--- src/rtl/uart_rx_serial.sv ---
// ---------------------------------------------------------------------------
// uart_rx_serial
//   Wire-facing 8N1 UART receiver (LSB first). Synchronizes the raw serial
//   line, detects start edges, takes a 3-sample majority vote around the
//   middle of every bit and delivers whole bytes on a one-cycle strobe.
//   Bad start bits are rejected silently; a low stop bit is reported as a
//   framing error and the byte is dropped.
//
// Ports
//   clk        in   system clock
//   rst_n      in   asynchronous active-low reset
//   rxd        in   asynchronous serial line, idle high
//   rx_ready   out  one-cycle strobe, rx_data holds a new byte
//   rx_data    out  last correctly framed byte, held until the next one
//   frame_err  out  one-cycle strobe, stop bit sampled low, byte discarded
//   busy       out  receiver is inside a frame (state other than IDLE)
// ---------------------------------------------------------------------------
module uart_rx_serial #(
  parameter int CLKS_PER_BIT = 434
) (
  input  logic       clk,
  input  logic       rst_n,
  input  logic       rxd,
  output logic       rx_ready,
  output logic [7:0] rx_data,
  output logic       frame_err,
  output logic       busy
);

  localparam int HALF = CLKS_PER_BIT / 2;
  localparam int CW   = $clog2(CLKS_PER_BIT);

  localparam logic [CW-1:0] CNT_LAST = CW'(CLKS_PER_BIT - 1);
  localparam logic [CW-1:0] SAMP_A   = CW'(HALF - 1);
  localparam logic [CW-1:0] SAMP_B   = CW'(HALF);
  localparam logic [CW-1:0] SAMP_C   = CW'(HALF + 1);
  // Stop bit is decided one cycle after its last sample so the receiver is
  // back in IDLE about half a bit before a back-to-back start edge.
  localparam logic [CW-1:0] STOP_DEC = CW'(HALF + 2);

  typedef enum logic [1:0] {
    IDLE,
    START,
    DATA,
    STOP
  } state_t;

  state_t        state_q;
  logic [1:0]    sync_q;      // sync_q[1] is the synchronized line "s"
  logic          prev_q;      // s delayed by one cycle, for edge detection
  logic [CW-1:0] cnt_q;
  logic [2:0]    bitn_q;
  logic [7:0]    shift_q;
  logic [2:0]    samp_q;
  logic          rx_ready_q;
  logic          frame_err_q;
  logic [7:0]    rx_data_q;

  logic s;
  logic maj;

  assign s   = sync_q[1];
  assign maj = (samp_q[0] & samp_q[1]) | (samp_q[0] & samp_q[2]) |
               (samp_q[1] & samp_q[2]);

  always_ff @(posedge clk or negedge rst_n) begin
    if (!rst_n) begin
      state_q     <= IDLE;
      sync_q      <= 2'b11;
      prev_q      <= 1'b1;
      cnt_q       <= '0;
      bitn_q      <= '0;
      shift_q     <= '0;
      samp_q      <= '0;
      rx_ready_q  <= 1'b0;
      frame_err_q <= 1'b0;
      rx_data_q   <= 8'h00;
    end else begin
      sync_q      <= {sync_q[0], rxd};
      prev_q      <= s;
      rx_ready_q  <= 1'b0;
      frame_err_q <= 1'b0;

      // Three samples straddling the bit centre feed the majority vote.
      if (state_q != IDLE) begin
        if (cnt_q == SAMP_A) samp_q[0] <= s;
        if (cnt_q == SAMP_B) samp_q[1] <= s;
        if (cnt_q == SAMP_C) samp_q[2] <= s;
      end

      case (state_q)
        IDLE: begin
          cnt_q <= '0;
          // Only a genuine 1->0 transition starts a frame; a line that
          // stays low (break) cannot retrigger.
          if (prev_q && !s) begin
            state_q <= START;
          end
        end

        START: begin
          if (cnt_q == CNT_LAST) begin
            cnt_q  <= '0;
            bitn_q <= '0;
            state_q <= maj ? IDLE : DATA;
          end else begin
            cnt_q <= cnt_q + 1'b1;
          end
        end

        DATA: begin
          if (cnt_q == CNT_LAST) begin
            cnt_q   <= '0;
            // Shift in from the top: after eight bits the first one
            // received sits in bit 0.
            shift_q <= {maj, shift_q[7:1]};
            if (bitn_q == 3'd7) begin
              state_q <= STOP;
            end else begin
              bitn_q <= bitn_q + 1'b1;
            end
          end else begin
            cnt_q <= cnt_q + 1'b1;
          end
        end

        STOP: begin
          if (cnt_q == STOP_DEC) begin
            cnt_q   <= '0;
            state_q <= IDLE;
            if (maj) begin
              rx_data_q  <= shift_q;
              rx_ready_q <= 1'b1;
            end else begin
              frame_err_q <= 1'b1;
            end
          end else begin
            cnt_q <= cnt_q + 1'b1;
          end
        end

        default: begin
          state_q <= IDLE;
          cnt_q   <= '0;
        end
      endcase
    end
  end

  assign rx_ready  = rx_ready_q;
  assign frame_err = frame_err_q;
  assign rx_data   = rx_data_q;
  assign busy      = (state_q != IDLE);

endmodule

--- config.mk ---
export PLATFORM = ihp-sg13g2
export DESIGN_NAME = uart_rx_serial
export DESIGN_NICKNAME = d
export VERILOG_FILES = /design/src/rtl/uart_rx_serial.sv
export SDC_FILE = /design/constraint.sdc
export NUM_CORES = 1
export LEC_CHECK = 0
export BUFFER_PORTS_ARGS = -buffer_cell sg13g2_buf_4
export CORE_MARGIN = 22
export CORE_UTILIZATION = 55
export CTS_BUF_LIST = sg13g2_buf_2
export CTS_CLUSTER_DIAMETER = 30
export CTS_CLUSTER_SIZE = 6
export DETAILED_ROUTE_END_ITERATION = 8
export GPL_TIMING_DRIVEN = 0
export PLACE_DENSITY_LB_ADDON = 0.15
export SETUP_SLACK_MARGIN = 0.05
export SLEW_MARGIN = 0
export SYNTH_ARGS = -nofsm -noshare
export SYNTH_HDL_FRONTEND = slang
export SYNTH_SLANG_ARGS = --single-unit
--- constraint.sdc ---
create_clock -name clk -period 1.5 [get_ports clk]
set_clock_uncertainty 0.05 [all_clocks]
set_input_delay 0 -clock clk [delete_from_list [all_inputs] [get_ports clk]]
set_output_delay 0 -clock clk [all_outputs]
set_load 0.005 [all_outputs]
--- ihp-sg13g2_excerpts/config.mk ---
# Some lines of ihp-sg13g2/config.mk
# A value set with ?= is a default, which the design's own settings replace.
export DONT_USE_CELLS += \
sg13g2_lgcp_1 \
sg13g2_sighold \
sg13g2_slgcp_1 \
sg13g2_dfrbp_2
export IO_PLACER_V ?= Metal2
export IO_PLACER_H ?= Metal3
export CORE_MARGIN ?= 17.5
export PLACE_DENSITY ?= 0.65
export MIN_ROUTING_LAYER    ?= Metal2
export MAX_ROUTING_LAYER    ?= Metal5
--- ihp-sg13g2_excerpts/tech.lef ---
# Some lines of ihp-sg13g2/lef/sg13g2_tech.lef
LAYER Metal2
  TYPE ROUTING ;
  DIRECTION VERTICAL ;
  PITCH 0.48 ;
  WIDTH 0.20 ;
END Metal2
LAYER Metal3
  TYPE ROUTING ;
  DIRECTION HORIZONTAL ;
  PITCH 0.42 ;
  WIDTH 0.20 ;
END Metal3
LAYER Metal4
  TYPE ROUTING ;
  DIRECTION VERTICAL ;
  PITCH 0.48 ;
  WIDTH 0.20 ;
END Metal4
LAYER Metal5
  TYPE ROUTING ;
  DIRECTION HORIZONTAL ;
  PITCH 0.42 ;
  WIDTH 0.20 ;
END Metal5
# Some lines of ihp-sg13g2/lef/sg13g2_stdcell.lef
SITE CoreSite
  CLASS CORE ;
  SIZE 0.48 BY 3.78 ;
END CoreSite
--- ihp-sg13g2_excerpts/setRC.tcl ---
# Some lines of ihp-sg13g2/setRC.tcl
# Resistance in kohm and capacitance in pF, per um of wire. Final timing uses extracted values instead.
set_layer_rc -layer Metal2 -resistance 2.53519E-03 -capacitance 1.69121E-04
set_layer_rc -layer Metal3 -resistance 1.54329E-03 -capacitance 1.82832E-04
set_layer_rc -layer Metal4 -resistance 6.31424E-04 -capacitance 1.66454E-04
set_layer_rc -layer Metal5 -resistance 6.84051E-04 -capacitance 8.57431E-05
set_wire_rc -signal -resistance 2.07259E-03 -capacitance 1.73072E-04
set_wire_rc -clock -resistance 2.48603E-03 -capacitance 1.44812E-04
--- ihp-sg13g2_excerpts/cells.lib ---
/* Excerpt of the cell library that the flow read, with its values unchanged. It holds, for a
   selection of cell families, the type with the most instances after synthesis of the first run.
   Some cells of the worst setup path after layout of the first run are included. Some of that
   path's arcs have their delay table, with only the index points near the path's slews and loads.
   Where several tables fit an arc's edges, the slowest sets its delay; tables that set no delay on
   this path are left out. Further tables are examples, with their first few index points only.
   Other cells, attributes and tables are omitted. */
/* ihp-sg13g2/lib/sg13g2_stdcell_typ_1p20V_25C.lib */
library (sg13g2_stdcell_typ_1p20V_25C) {
  delay_model : table_lookup;
  capacitive_load_unit (1,pf);
  leakage_power_unit : "1pW";
  time_unit : "1ns";
  voltage_unit : "1V";
  input_threshold_pct_fall : 50;
  input_threshold_pct_rise : 50;
  nom_temperature : 25;
  nom_voltage : 1.2;
  output_threshold_pct_fall : 50;
  output_threshold_pct_rise : 50;
  slew_lower_threshold_pct_fall : 20;
  slew_lower_threshold_pct_rise : 20;
  slew_upper_threshold_pct_fall : 80;
  slew_upper_threshold_pct_rise : 80;
  operating_conditions (sg13g2_stdcell_typ_1p20V_25C) {
    process : 1;
    temperature : 25;
    voltage : 1.2;
  }
  power_lut_template (POWER_7x7ds1) {
    variable_1 : input_transition_time;
    variable_2 : total_output_net_capacitance;
  }
  lu_table_template (TIMING_DELAY_7x7ds1) {
    variable_1 : input_net_transition;
    variable_2 : total_output_net_capacitance;
  }
  power_lut_template (passive_POWER_7x1ds1) {
    variable_1 : input_transition_time;
  }
  cell (sg13g2_buf_1) {
    area : 7.2576;
    pin (X) {
      direction : "output";
      function : "A";
      timing () {
        related_pin : "A";
        timing_sense : positive_unate;
        timing_type : combinational;
        cell_rise (TIMING_DELAY_7x7ds1) {
          index_1 ("0.0186, 0.0966");
          index_2 ("0.0234, 0.039");
          values ( \
            "0.115315, 0.158891", \
            "0.149228, 0.192875" \
          );
        }
      }
    }
    pin (A) {
      direction : "input";
      capacitance : 0.00226339;
    }
  }
  cell (sg13g2_dfrbpq_1) {
    area : 48.9888;
    cell_leakage_power : 510.516;
    pin (Q) {
      direction : "output";
      function : "IQ";
      timing () {
        related_pin : "CLK";
        timing_sense : non_unate;
        timing_type : rising_edge;
        cell_rise (TIMING_DELAY_7x7ds1) {
          index_1 ("0.0186, 0.0966");
          index_2 ("0.001, 0.0234, 0.039");
          values ( \
            "0.156312, 0.221556, 0.264872", \
            "0.193883, 0.259702, 0.303134" \
          );
        }
      }
    }
    pin (CLK) {
      direction : "input";
      capacitance : 0.00276968;
      internal_power () {
        rise_power (passive_POWER_7x1ds1) {
          index_1 ("0.0186, 0.0966, 0.174");
          values ( \
            "0.0110468, 0.0106605, 0.0106869" \
          );
        }
      }
    }
    pin (D) {
      direction : "input";
      capacitance : 0.00141962;
    }
    pin (RESET_B) {
      direction : "input";
      capacitance : 0.00508666;
    }
    ff (IQ,IQN) {
      clear : "RESET_B'";
      clocked_on : "CLK";
      next_state : "D";
    }
  }
  cell (sg13g2_mux2_1) {
    area : 18.144;
    cell_leakage_power : 246.339;
    pin (X) {
      direction : "output";
      function : "(!S*A0)+(S*A1)";
      timing () {
        related_pin : "S";
        timing_sense : negative_unate;
        timing_type : combinational;
        when : "(A0 * !A1)";
        cell_rise (TIMING_DELAY_7x7ds1) {
          index_1 ("0.174, 0.3294, 0.6408");
          index_2 ("0.001, 0.0234");
          values ( \
            "0.169573, 0.238893", \
            "0.198968, 0.268352", \
            "0.239616, 0.309238" \
          );
        }
      }
      internal_power () {
        related_pin : "S";
        rise_power (POWER_7x7ds1) {
          index_1 ("0.0186, 0.0966, 0.174");
          index_2 ("0.001, 0.0234");
          values ( \
            "0.00907677, 0.00945737", \
            "0.00898543, 0.00934673", \
            "0.00895423, 0.00924473" \
          );
        }
      }
    }
    pin (A0) {
      direction : "input";
      capacitance : 0.00278055;
    }
    pin (A1) {
      direction : "input";
      capacitance : 0.00288461;
    }
    pin (S) {
      direction : "input";
      capacitance : 0.00505031;
    }
  }
  cell (sg13g2_nand2_2) {
    area : 10.8864;
    pin (Y) {
      direction : "output";
      function : "!(A*B)";
      timing () {
        related_pin : "B";
        timing_sense : negative_unate;
        timing_type : combinational;
        cell_fall (TIMING_DELAY_7x7ds1) {
          index_1 ("0.174, 0.3294, 0.6408");
          index_2 ("0.0468, 0.078");
          values ( \
            "0.201703, 0.271956", \
            "0.253501, 0.332187", \
            "0.33448, 0.431088" \
          );
        }
      }
    }
    pin (A) {
      direction : "input";
      capacitance : 0.00559162;
    }
    pin (B) {
      direction : "input";
      capacitance : 0.00571313;
    }
  }
  cell (sg13g2_nand4_1) {
    area : 10.8864;
    pin (Y) {
      direction : "output";
      function : "!(A*B*C*D)";
      timing () {
        related_pin : "D";
        timing_sense : negative_unate;
        timing_type : combinational;
        cell_fall (TIMING_DELAY_7x7ds1) {
          index_1 ("0.0186, 0.0966, 0.174");
          index_2 ("0.001, 0.0234");
          values ( \
            "0.0829563, 0.26089", \
            "0.108794, 0.289985", \
            "0.1265, 0.313436" \
          );
        }
      }
    }
    pin (A) {
      direction : "input";
      capacitance : 0.00287103;
    }
    pin (B) {
      direction : "input";
      capacitance : 0.00301034;
    }
    pin (C) {
      direction : "input";
      capacitance : 0.00302907;
    }
    pin (D) {
      direction : "input";
      capacitance : 0.00299934;
    }
  }
  cell (sg13g2_nor2_1) {
    area : 7.2576;
    cell_leakage_power : 82.9235;
    pin (Y) {
      direction : "output";
      function : "!(A+B)";
    }
    pin (A) {
      direction : "input";
      capacitance : 0.00304068;
    }
    pin (B) {
      direction : "input";
      capacitance : 0.00291906;
    }
  }
  cell (sg13g2_nor4_2) {
    area : 21.7728;
    pin (Y) {
      direction : "output";
      function : "!(A+B+C+D)";
      timing () {
        related_pin : "D";
        timing_sense : negative_unate;
        timing_type : combinational;
        cell_rise (TIMING_DELAY_7x7ds1) {
          index_1 ("0.0966, 0.174, 0.3294");
          index_2 ("0.001, 0.0468, 0.078");
          values ( \
            "0.0865372, 0.365531, 0.550956", \
            "0.10441, 0.392836, 0.578081", \
            "0.129409, 0.45039, 0.636735" \
          );
        }
      }
    }
    pin (A) {
      direction : "input";
      capacitance : 0.00575888;
    }
    pin (B) {
      direction : "input";
      capacitance : 0.00571716;
    }
    pin (C) {
      direction : "input";
      capacitance : 0.00567206;
    }
    pin (D) {
      direction : "input";
      capacitance : 0.00553397;
    }
  }
  cell (sg13g2_xor2_1) {
    area : 14.5152;
    cell_leakage_power : 184.817;
    pin (X) {
      direction : "output";
      function : "(A^B)";
    }
    pin (A) {
      direction : "input";
      capacitance : 0.00574527;
    }
    pin (B) {
      direction : "input";
      capacitance : 0.00513561;
    }
  }
}
# Cells and area after synthesis of the first run, for the excerpt's cell types
[synth_cell_usage]
columns = ["cell_type", "n", "total_area_um2"]
rows = [
  ["dfrbpq_1", 38, 1861.6],
  ["mux2_1", 19, 344.7],
  ["nor2_1", 10, 72.6],
  ["xor2_1", 6, 87.1],
  ["nand4_1", 3, 32.7],
  ["nor4_2", 2, 43.5],
  ["buf_1", 2, 14.5],
  ["nand2_2", 1, 10.9],
  ["types not in the excerpt (22)", 64, 649.5],
  ["all cells", 145, 3117.1],
]

# Cell delays on the worst setup path of the routed design of the first run
# Loads are pin plus wire capacitance. Wire resistance can move a delay away from a plain table lookup.
[layout_path_start]
kind = "reg-to-reg"
launch_clk_at_ns = 0.2376
[layout_path_arcs]
columns = ["cell_type", "arc", "edge_in_out", "input_wire_delay_ns", "input_transition_ns", "output_load_pF", "cell_delay_ns", "t_out_ns"]
rows = [
  ["dfrbpq_1", "CLK to Q", "rise to rise", 0.0000, 0.0579, 0.0068, 0.1923, 0.4300],
  ["buf_1", "A to X", "rise to rise", 0.0000, 0.0382, 0.0353, 0.1569, 0.5869],
  ["nand4_1", "D to Y", "rise to fall", 0.0000, 0.1494, 0.0079, 0.1781, 0.7650],
  ["nor4_2", "D to Y", "fall to rise", 0.0001, 0.1276, 0.0250, 0.2416, 1.0067],
  ["nand2_2", "B to Y", "rise to fall", 0.0003, 0.2639, 0.0559, 0.2530, 1.2600],
  ["mux2_1", "S to X", "fall to rise", 0.0012, 0.2001, 0.0050, 0.1870, 1.4482],
]
[layout_capture]
arrival_ns = 1.4482
required_time_ns = 1.5677
setup_slack_ns = 0.1194

==> reports/qor.yml, run 1 <==
run_status:
  status: "finished, final reports clean"
floorplanning:
  core-area_um2: 5380
  start_util: 0.580
  ios: 14
  chipHeight_um: 119
  dieArea_um2: 14200
  num_tap_cells: 0
  rows: 19
  die_x_um: 119
sta:
  drv_fanout: 0
  min_period_over_period: 0.920
  finalHoldViolations: 0
  tns_ns: 0
  setup_violations: 0
  rsz0062_at_grt: "false"
  worst_pin_slew_ns: 0.381
  slew_headroom: 0.848
  timing.hold.ws_ns: 0.134
  max_freq_ghz: 0.724
  finalMaxSlewViolations: 0
  layout_min_cycle_time_ns: 1.38
place:
  dpl.cell_count: 167
  hpwl_mm: 3.47
  portBuffers: 13
  gp_congestion: 0.469
route:
  first_pass_iters: 4
  wl_per_cell_um: 26.0
  avgViaCountPerCell: 6.55
  drtIter0Drc: 77
  drc: 0
  vias: 1179
  finalWirelength_mm: 4.68
  drtAntennaViolNets: 0
global_route:
  grt_pass1_wl_mm: 7.65
  grt_start_max_net_pins: 9
  grt.busiest_layer: "Metal2"
  antenna_found_initial: 0
  grt_use_metal4: 0
  grt_pass1_vias: 1235
  gr-usage-metal3: 0.0822
  overflow: 0
  grt.total_usage: 0.0492
  gr-usage-metal2: 0.119
logic_synthesis:
  syn_inst: 145
  ys.flop_type: "dfrbpq_1"
  ys_seq_area_frac: 0.597
  synth_top_cells_by_area: "dfrbpq_1 (60%), mux2_1 (11%), xor2_1 (2.8%)"
  syn_area_um2: 3120
  syn_nets: 148
  yosysMostFrequentCell: "dfrbpq_1"
  ys_types: 30
  synth_area_per_cell_um2: 21.5
  yosysWarnings: 1
  ys_ff_latch: 38
  yosysTopAreaCell: "dfrbpq_1"
  synth.top_cell.area_share: 0.597
  synth_common_cells: "dfrbpq_1 (38), mux2_1 (19), nor2_1 (10)"
setup_path:
  path_max_fanout: 8
  start_kind: "register"
  worst_ep_required_time_ns: 1.57
  path_class: "register to register"
  endpoint_kind: "register"
  worstPathArrival_ns: 1.45
finish:
  fill_cells: 261
  drive_gt1_frac: 0.167
  area_growth_pct: 11.9
  final_cells: 180
  diodes: 0
  num-nets-final: 183
  multiInputGateArea_um2: 1180
  regArea_um2: 1860
job:
  cap_violations: 0
min_path:
  hp-class: "input port to asynchronous set/reset pin"
cts:
  ctsHtreeMaxLevel: 3
  cts_tree: "done"
  cts-root-buf: "buf_2"
  clk_latency_ns: 0.24
  cts_resized: 0
  cts_buffer_depth: 2
  path_clk_slew_ns: 0.06
  clock-sinks: 38
  cts_made_buffers: 9
power:
  p_per_area_nw_per_um2: 566
  vdd_drop_max_mv: 4.06
  leakage_uw: 0.136
## routing by layer
metal / up-vias / routed length [µm]
Metal2: 542 / 2320
Metal5: - / 0
Metal4: 0 / 119
Metal1: 620 / -
Metal3: 17 / 2230
## where the power goes
part           internal, µW  total (µW)  switching, µW
Sequential             1440        1480           44.0
Clock                   122         332            210
Combinational          73.8         161           86.8
## worst max-delay path, stage by stage (launching register included)
cell	delay, ns
dfrbpq_1	0.19
buf_1	0.16
nand4_1	0.18
nor4_2	0.24
nand2_2	0.25
mux2_1	0.19
## registers in the layout, indices dropped and copies added, names as in the netlist
signal / count
sync_q: 2
samp_q: 3
frame_err: 1
rx_ready: 1
shift_q: 8
rx_data: 8
cnt_q: 9
bitn_q: 3
state_q: 2
prev_q: 1
## worst paths after layout
check,from,endpoint,slack [ns],depth (start not counted)
setup / recovery,cnt_q[1]$_DFF_PN0_,rx_data[1]$_DFFE_PN0P_,0.12,5
hold / removal,rst_n,bitn_q[1]$_DFFE_PN0P_,0.13,2
setup reg to reg,cnt_q[1]$_DFF_PN0_,rx_data[1]$_DFFE_PN0P_,0.12,5
hold reg to reg,sync_q[0]$_DFF_PN1_,sync_q[1]$_DFF_PN1_,0.16,0
max in group asynchronous,rst_n,rx_data[2]$_DFFE_PN0P_,0.97,3
min in group clk,sync_q[0]$_DFF_PN1_,sync_q[1]$_DFF_PN1_,0.16,0
## metrics by stage
step	setup WS, ns	cell area, µm²	total power, µW	util
CTS	0.0800	3480	1990	0.647
global placement	0.175	3310	1640	0.615
global route	0.0569	3490	2040	0.649
detailed placement	0.0732	3370	1660	0.627
finish	0.119	3490	1980	0.649
floorplan	0.358	3120	1600	-
## cell usage in the layout, fill, tap and decap left out
cell	instances
dfrbpq_1	38
mux2_1	19
buf_4	15
buf_1	11
buf_2	11
nor2_1	10
inv_1	7
nand2b_1	6
nand3b_1	6
o21ai_1	6
nand3_1	6
xor2_1	6
a21oi_1	6
a221oi_1	5
nand2_1	4
nor3_1	3
nand4_1	3
and2_1	2
nor2b_1	2
nor4_2	2
nor4_1	2
or4_1	1
and4_1	1
or2_2	1
xnor2_1	1
a22oi_1	1
nand2_2	1
and3_1	1
or3_1	1
a21o_1	1
dlygate4sd3_1	1
## cell families after synthesis
kind of cell,synth area share
xor+xnor,0.0326
buf+inv,0.0256
compound gates,0.0658
flops,0.597
mux,0.111
simple gates,0.168
## what timing repair did
item	in CTS	in global routing
hold buffers	1	0
hold endpoints to repair	1	0
setup endpoints to repair	0	16
setup buffers	0	1
## layout make-up
class	count	share of cell area
flip-flops and latches	38	0.534
clock inverters	2	0.00312
inverters	5	0.00780
repair buffers	24	0.0801
multi-input cells	97	0.337
clock buffers	9	0.0234
plain buffers	5	0.0151
Note: power is estimated with default switching activity, not from simulation.
==> inputs of run 2 (changes only) <==
--- a/config.mk
+++ b/config.mk
@@ -7,7 +7,7 @@
 export LEC_CHECK = 0
 export BUFFER_PORTS_ARGS = -buffer_cell sg13g2_buf_4
 export CORE_MARGIN = 22
-export CORE_UTILIZATION = 55
+export CORE_UTILIZATION = 35
 export CTS_BUF_LIST = sg13g2_buf_2
 export CTS_CLUSTER_DIAMETER = 30
 export CTS_CLUSTER_SIZE = 6
==> run 2 against run 1 <==
Critical path depth rose by 2. Core utilization fell by 24 points. Worst hold slack improved by 0.017 ns. Sequential cell count did not move. Sequential power barely moved. Setup slack improved by 0.023 ns. Die area rose by 35%. Critical path type unchanged.
==> reports/qor.yml, run 2 (synthesis results as in run 1) <==
global_route:
  grt_start_max_net_pins: 9  # unchanged
  grt.total_usage: 0.0380  # -0.0112
  antenna_found_initial: 0  # unchanged
  grt_pass1_wl_mm: 7.73  # +1.0%
  grt_pass1_vias: 1217  # -1.5%
  overflow: 0  # unchanged
route:
  drtAntennaViolNets: 0  # unchanged
  first_pass_iters: 4  # unchanged
  vias: 1178  # -0.085%
  avgViaCountPerCell: 6.51  # -0.64%
  finalWirelength_mm: 4.84  # +3.6%
  wl_per_cell_um: 26.8  # +3.0%
  drtIter0Drc: 77  # unchanged
  drc: 0  # unchanged
cts:
  cts_made_buffers: 9  # unchanged
  clock-sinks: 38  # unchanged
  ctsHtreeMaxLevel: 3  # unchanged
  cts-root-buf: "buf_2"
  path_clk_slew_ns: 0.06  # about the same
  clk_latency_ns: 0.26  # +0.02 ns
  cts_buffer_depth: 2  # unchanged
  cts_tree: "done"
setup_path:
  start_kind: "register"
  crit_buf_inv: 3  # +2
  path_cells: "buf_1 > nand2b_1 > or4_1 > buf_4 > o21ai_1 > buf_2 > a221oi_1"
  worst_ep_required_time_ns: 1.56  # about the same
  worstPathArrival_ns: 1.42  # -0.03 ns
  critPathMaxStageDelay_ns: 0.24  # about the same
  path_class: "register to register"
  endpoint_kind: "register"
  cpMaxStageDelayCell: "or4_1"
  path_max_fanout: 8  # unchanged
  r2r_slack_ns: 0.14  # +0.02 ns
  cpLargestDelayFamily: "simple AND/OR/NAND/NOR gates"
sta:
  layout_min_cycle_time_ns: 1.36  # -0.0230 ns
  slew_headroom: 0.849  # +0.00122
  min_period_over_period: 0.905  # -0.0153
  worst_pin_slew_ns: 0.378  # -0.00306 ns
  rsz0062_at_grt: "false"
  tns_ns: 0  # unchanged
  setup_ws_ns: 0.142  # +0.0230 ns
  finalHoldViolations: 0  # unchanged
  finalMaxSlewViolations: 0  # unchanged
  timing.hold.ws_ns: 0.152  # +0.0174 ns
  setup_violations: 0  # unchanged
  drv_fanout: 0  # unchanged
  max_freq_ghz: 0.737  # +1.7%
floorplanning:
  num_tap_cells: 0  # unchanged
  start_util: 0.365  # -0.214
  dieArea_um2: 19100  # +35%
  core-area_um2: 8530  # +59%
  ios: 14  # unchanged
  die_x_um: 138  # +16%
  chipHeight_um: 138  # +16%
  rows: 24  # +5
run_status:
  status: "finished, final reports clean"
finish:
  multiInputGateArea_um2: 1180  # unchanged
  num-nets-final: 184  # +0.55%
  area_growth_pct: 12.5
  utilization: 0.411  # -0.238
  fill_cells: 505  # +93%
  largest_register_ffs: 9  # unchanged
  regMostFlops: "cnt_q"
  layout_common_cells: "dfrbpq_1 (38), mux2_1 (19), buf_4 (15)"
  regArea_um2: 1860  # unchanged
  layout_commonest_cell: "dfrbpq_1"
  drive_gt1_frac: 0.166  # -0.000921
  diodes: 0  # unchanged
place:
  hpwl_mm: 3.54  # +1.9%
  dp_slack_ns: 0.0831  # +0.00993 ns
  gp_congestion: 0.483  # +2.9%
  portBuffers: 13  # unchanged
job:
  cap_violations: 0  # unchanged
power:
  leakage_uw: 0.333  # +140%
  power_uw: 1980  # +0.39%
  p_per_area_nw_per_um2: 566  # about the same
  vdd_drop_max_mv: 2.61  # -36%
min_path:
  hp-class: "register to register"
## run 2: cell types whose count changed in the layout (fill, tap and decap cells not counted)
cell and delta:
dlygate4sd3_1 +1
## run 2: metrics by stage
step / std cells / instance area (µm²)
2_1_floorplan: 145 / 3120
3_3_place_gp: 158 / 3310
3_5_place_dp: 167 / 3370
4_1_cts: 179 / 3480
5_1_grt: 181 / 3510
6_report: 181 / 3510
## run 2: path summary, 6_finish.rpt
kind                                      from                endpoint  depth (start not counted)
setup reg to reg            cnt_q[1]$_DFF_PN0_      cnt_q[4]$_DFF_PN0_                          7
max in group asynchronous                rst_n   samp_q[0]$_DFFE_PN0P_                          5
setup / recovery            cnt_q[1]$_DFF_PN0_      cnt_q[4]$_DFF_PN0_                          7
min in group asynchronous                rst_n  shift_q[2]$_DFFE_PN0P_                          3
hold / removal             sync_q[0]$_DFF_PN1_     sync_q[1]$_DFF_PN1_                          0
hold reg to reg            sync_q[0]$_DFF_PN1_     sync_q[1]$_DFF_PN1_                          0
## run 2: metal layers
| metal | wire length (µm) | vias up | global-route usage |
|---|---|---|---|
| Metal1 | - | 622 | - |
| Metal2 | 2610 | 548 | 0.0940 |
| Metal3 | 2160 | 8 | 0.0619 |
| Metal4 | 66 | 0 | 0 |
| Metal5 | 0 | - | 0 |
## run 2: area by class of cell
type                            count  share of cell area
Multi-Input combinational cell     97               0.335
Inverter                            5             0.00776
Timing Repair Buffer               25              0.0844
Clock buffer                        9              0.0233
Clock inverter                      2             0.00311
Sequential cell                    38               0.531
Buffer                              5              0.0150
## run 2: power breakdown
group	total [µW]	internal, µW	switching (µW)
clock network	341	122	219
logic	160	75.1	85.0
registers	1480	1440	43.5
total	1980	1640	348
## run 2: what timing repair did
action / CTS / global route
hold buffers: 1 / 1
setup buffers: 0 / 1
endpoints found under the hold margin: 1 / 1
endpoints found under the setup margin: 0 / 5
resized for setup: 0 / 0
==> inputs of run 3 (changes only) <==
--- a/config.mk
+++ b/config.mk
@@ -7,7 +7,7 @@
 export LEC_CHECK = 0
 export BUFFER_PORTS_ARGS = -buffer_cell sg13g2_buf_4
 export CORE_MARGIN = 22
-export CORE_UTILIZATION = 35
+export CORE_UTILIZATION = 60
 export CTS_BUF_LIST = sg13g2_buf_2
 export CTS_CLUSTER_DIAMETER = 30
 export CTS_CLUSTER_SIZE = 6
==> run 3 against run 2 <==
Routed wire length rose by 1.1%. Register-to-register slack barely moved. Via count rose by 4.9%. Clock power fell by 3%. Power fell by 0.51%. Non-clock buffer count rose by 1. Core utilization rose by 31 points. First-iteration DRC count rose by 60%. Critical path type unchanged. Largest cell class unchanged. Largest power group unchanged.
==> reports/qor.yml, run 3 (synthesis results as in run 1) <==
route:
  finalWirelength_mm: 4.90  # +1.1%
  wl_per_cell_um: 26.9  # +0.52%
  vias: 1236  # +4.9%
  drtIter0Drc: 123  # +60%
  drc: 0  # unchanged
  first_pass_iters: 4  # unchanged
  avgViaCountPerCell: 6.79  # +4.3%
  drtAntennaViolNets: 0  # unchanged
finish:
  fill_cells: 218  # -57%
  num-nets-final: 185  # +0.54%
  layout_commonest_cell: "dfrbpq_1"
  area_growth_pct: 12.9
  regMostFlops: "cnt_q"
  diodes: 0  # unchanged
  regArea_um2: 1860  # unchanged
  multiInputGateArea_um2: 1180  # unchanged
  largest_register_ffs: 9  # unchanged
  drive_gt1_frac: 0.170  # +0.00458
  final_cells: 182  # +0.55%
  layout_common_cells: "dfrbpq_1 (38), mux2_1 (19), buf_4 (15)"
global_route:
  overflow: 0  # unchanged
  grt.total_usage: 0.0524  # +0.0144
  grt_start_max_net_pins: 9  # unchanged
  grt_pass1_vias: 1243  # +2.1%
  antenna_found_initial: 0  # unchanged
  grt_pass1_wl_mm: 7.93  # +2.6%
setup_path:
  path_max_fanout: 8  # unchanged
  endpoint_kind: "register"
  path_class: "register to register"
  worstPathArrival_ns: 1.40  # -0.02 ns
  worst_ep_required_time_ns: 1.53  # -0.03 ns
  start_kind: "register"
sta:
  tns_ns: 0  # unchanged
  slew_headroom: 0.857  # +0.00741
  min_period_over_period: 0.908  # +0.00290
  rsz0062_at_grt: "false"
  drv_fanout: 0  # unchanged
  worst_pin_slew_ns: 0.359  # -0.0186 ns
  max_freq_ghz: 0.734  # -0.32%
  timing.hold.ws_ns: 0.154  # +0.00247 ns
  finalMaxSlewViolations: 0  # unchanged
  layout_min_cycle_time_ns: 1.36  # +0.00435 ns
  finalHoldViolations: 0  # unchanged
  setup_violations: 0  # unchanged
run_status:
  status: "finished, final reports clean"
cts:
  clock-sinks: 38  # unchanged
  clk_latency_ns: 0.24  # -0.02 ns
  cts-root-buf: "buf_2"
  ctsHtreeMaxLevel: 3  # unchanged
  cts_tree: "done"
  cts_buffer_depth: 2  # unchanged
  cts_made_buffers: 9  # unchanged
  path_clk_slew_ns: 0.06  # about the same
place:
  gp_congestion: 0.479  # -0.89%
  hpwl_mm: 3.68  # +3.9%
  portBuffers: 13  # unchanged
  dpl.cell_count: 168  # +0.60%
floorplanning:
  num_tap_cells: 0  # unchanged
  core-area_um2: 4870  # -43%
  dieArea_um2: 13500  # -30%
  die_x_um: 116  # -16%
  start_util: 0.641  # +0.275
  chipHeight_um: 116  # -16%
  rows: 18  # -25%
  ios: 14  # unchanged
min_path:
  hp-class: "register to register"
power:
  p_per_area_nw_per_um2: 561  # -0.92%
  vdd_drop_max_mv: 5.68  # +120%
  leakage_uw: 0.103  # -69%
job:
  cap_violations: 0  # unchanged
==> run 3: cell types whose count changed in the layout (fill, tap and decap cells not counted), sizes merged <==
cell,change
buf,+2
dlygate4sd3,-1
==> run 3: path summary, 6_finish.rpt <==
| path | from | end | slack, ns | cells after the start |
|---|---|---|---|---|
| min in group asynchronous | rst_n | shift_q[2]$_DFFE_PN0P_ | 0.20 | 3 |
| min | sync_q[0]$_DFF_PN1_ | sync_q[1]$_DFF_PN1_ | 0.15 | 0 |
| max in group asynchronous | rst_n | rx_data[6]$_DFFE_PN0P_ | 0.86 | 4 |
| min reg2reg | sync_q[0]$_DFF_PN1_ | sync_q[1]$_DFF_PN1_ | 0.15 | 0 |
| max | cnt_q[1]$_DFF_PN0_ | cnt_q[7]$_DFF_PN0_ | 0.14 | 7 |
| max reg2reg | cnt_q[1]$_DFF_PN0_ | cnt_q[7]$_DFF_PN0_ | 0.14 | 7 |
==> run 3: where the power goes <==
part           switching, µW  internal, µW  total (µW)
logic                   85.6          74.1         160
clock network            208           122         330
registers               44.7          1440        1480
==> run 3: cell type report <==
type                            count  area share
Sequential cell                    38       0.529
Multi-Input combinational cell     97       0.334
Timing Repair Buffer               26      0.0881
Clock buffer                        9      0.0232
Buffer                              5      0.0149
Inverter                            5     0.00773
Clock inverter                      2     0.00309
==> run 3: layer usage <==
metal,vias to the layer above,global-route usage,routed length [µm]
Metal1,625,-,-
Metal2,560,0.143,2570
Metal3,51,0.0744,2060
Metal4,0,0.00139,261
Metal5,-,0,0
==> run 3: worst max-delay path, cell delays in order (launching register included) <==
cell and delay (ns):
dfrbpq_1 0.19, buf_1 0.14, nand2b_1 0.19, or4_1 0.24
buf_4 0.10, o21ai_1 0.09, buf_2 0.13, a221oi_1 0.09
==> run 3: metrics by stage <==
stage	utilization	power [µW]	setup slack, ns	instance area (µm²)
floorplan	-	1600	0.358	3120
global placement	0.679	1640	0.197	3310
detailed placement	0.694	1660	0.0609	3380
CTS	0.718	1980	0.130	3500
global route	0.723	2040	0.0690	3520
finish	0.723	1970	0.138	3520
==> run 3: timing repair <==
| action | 4_1_cts | 5_1_grt |
|---|---|---|
| setup buffers | 1 | 1 |
| gates resized for setup | 0 | 0 |
| pin swaps | 1 | 2 |
| setup endpoints to repair | 1 | 12 |
| hold buffers | 1 | 0 |
| hold endpoints to repair | 1 | 0 |
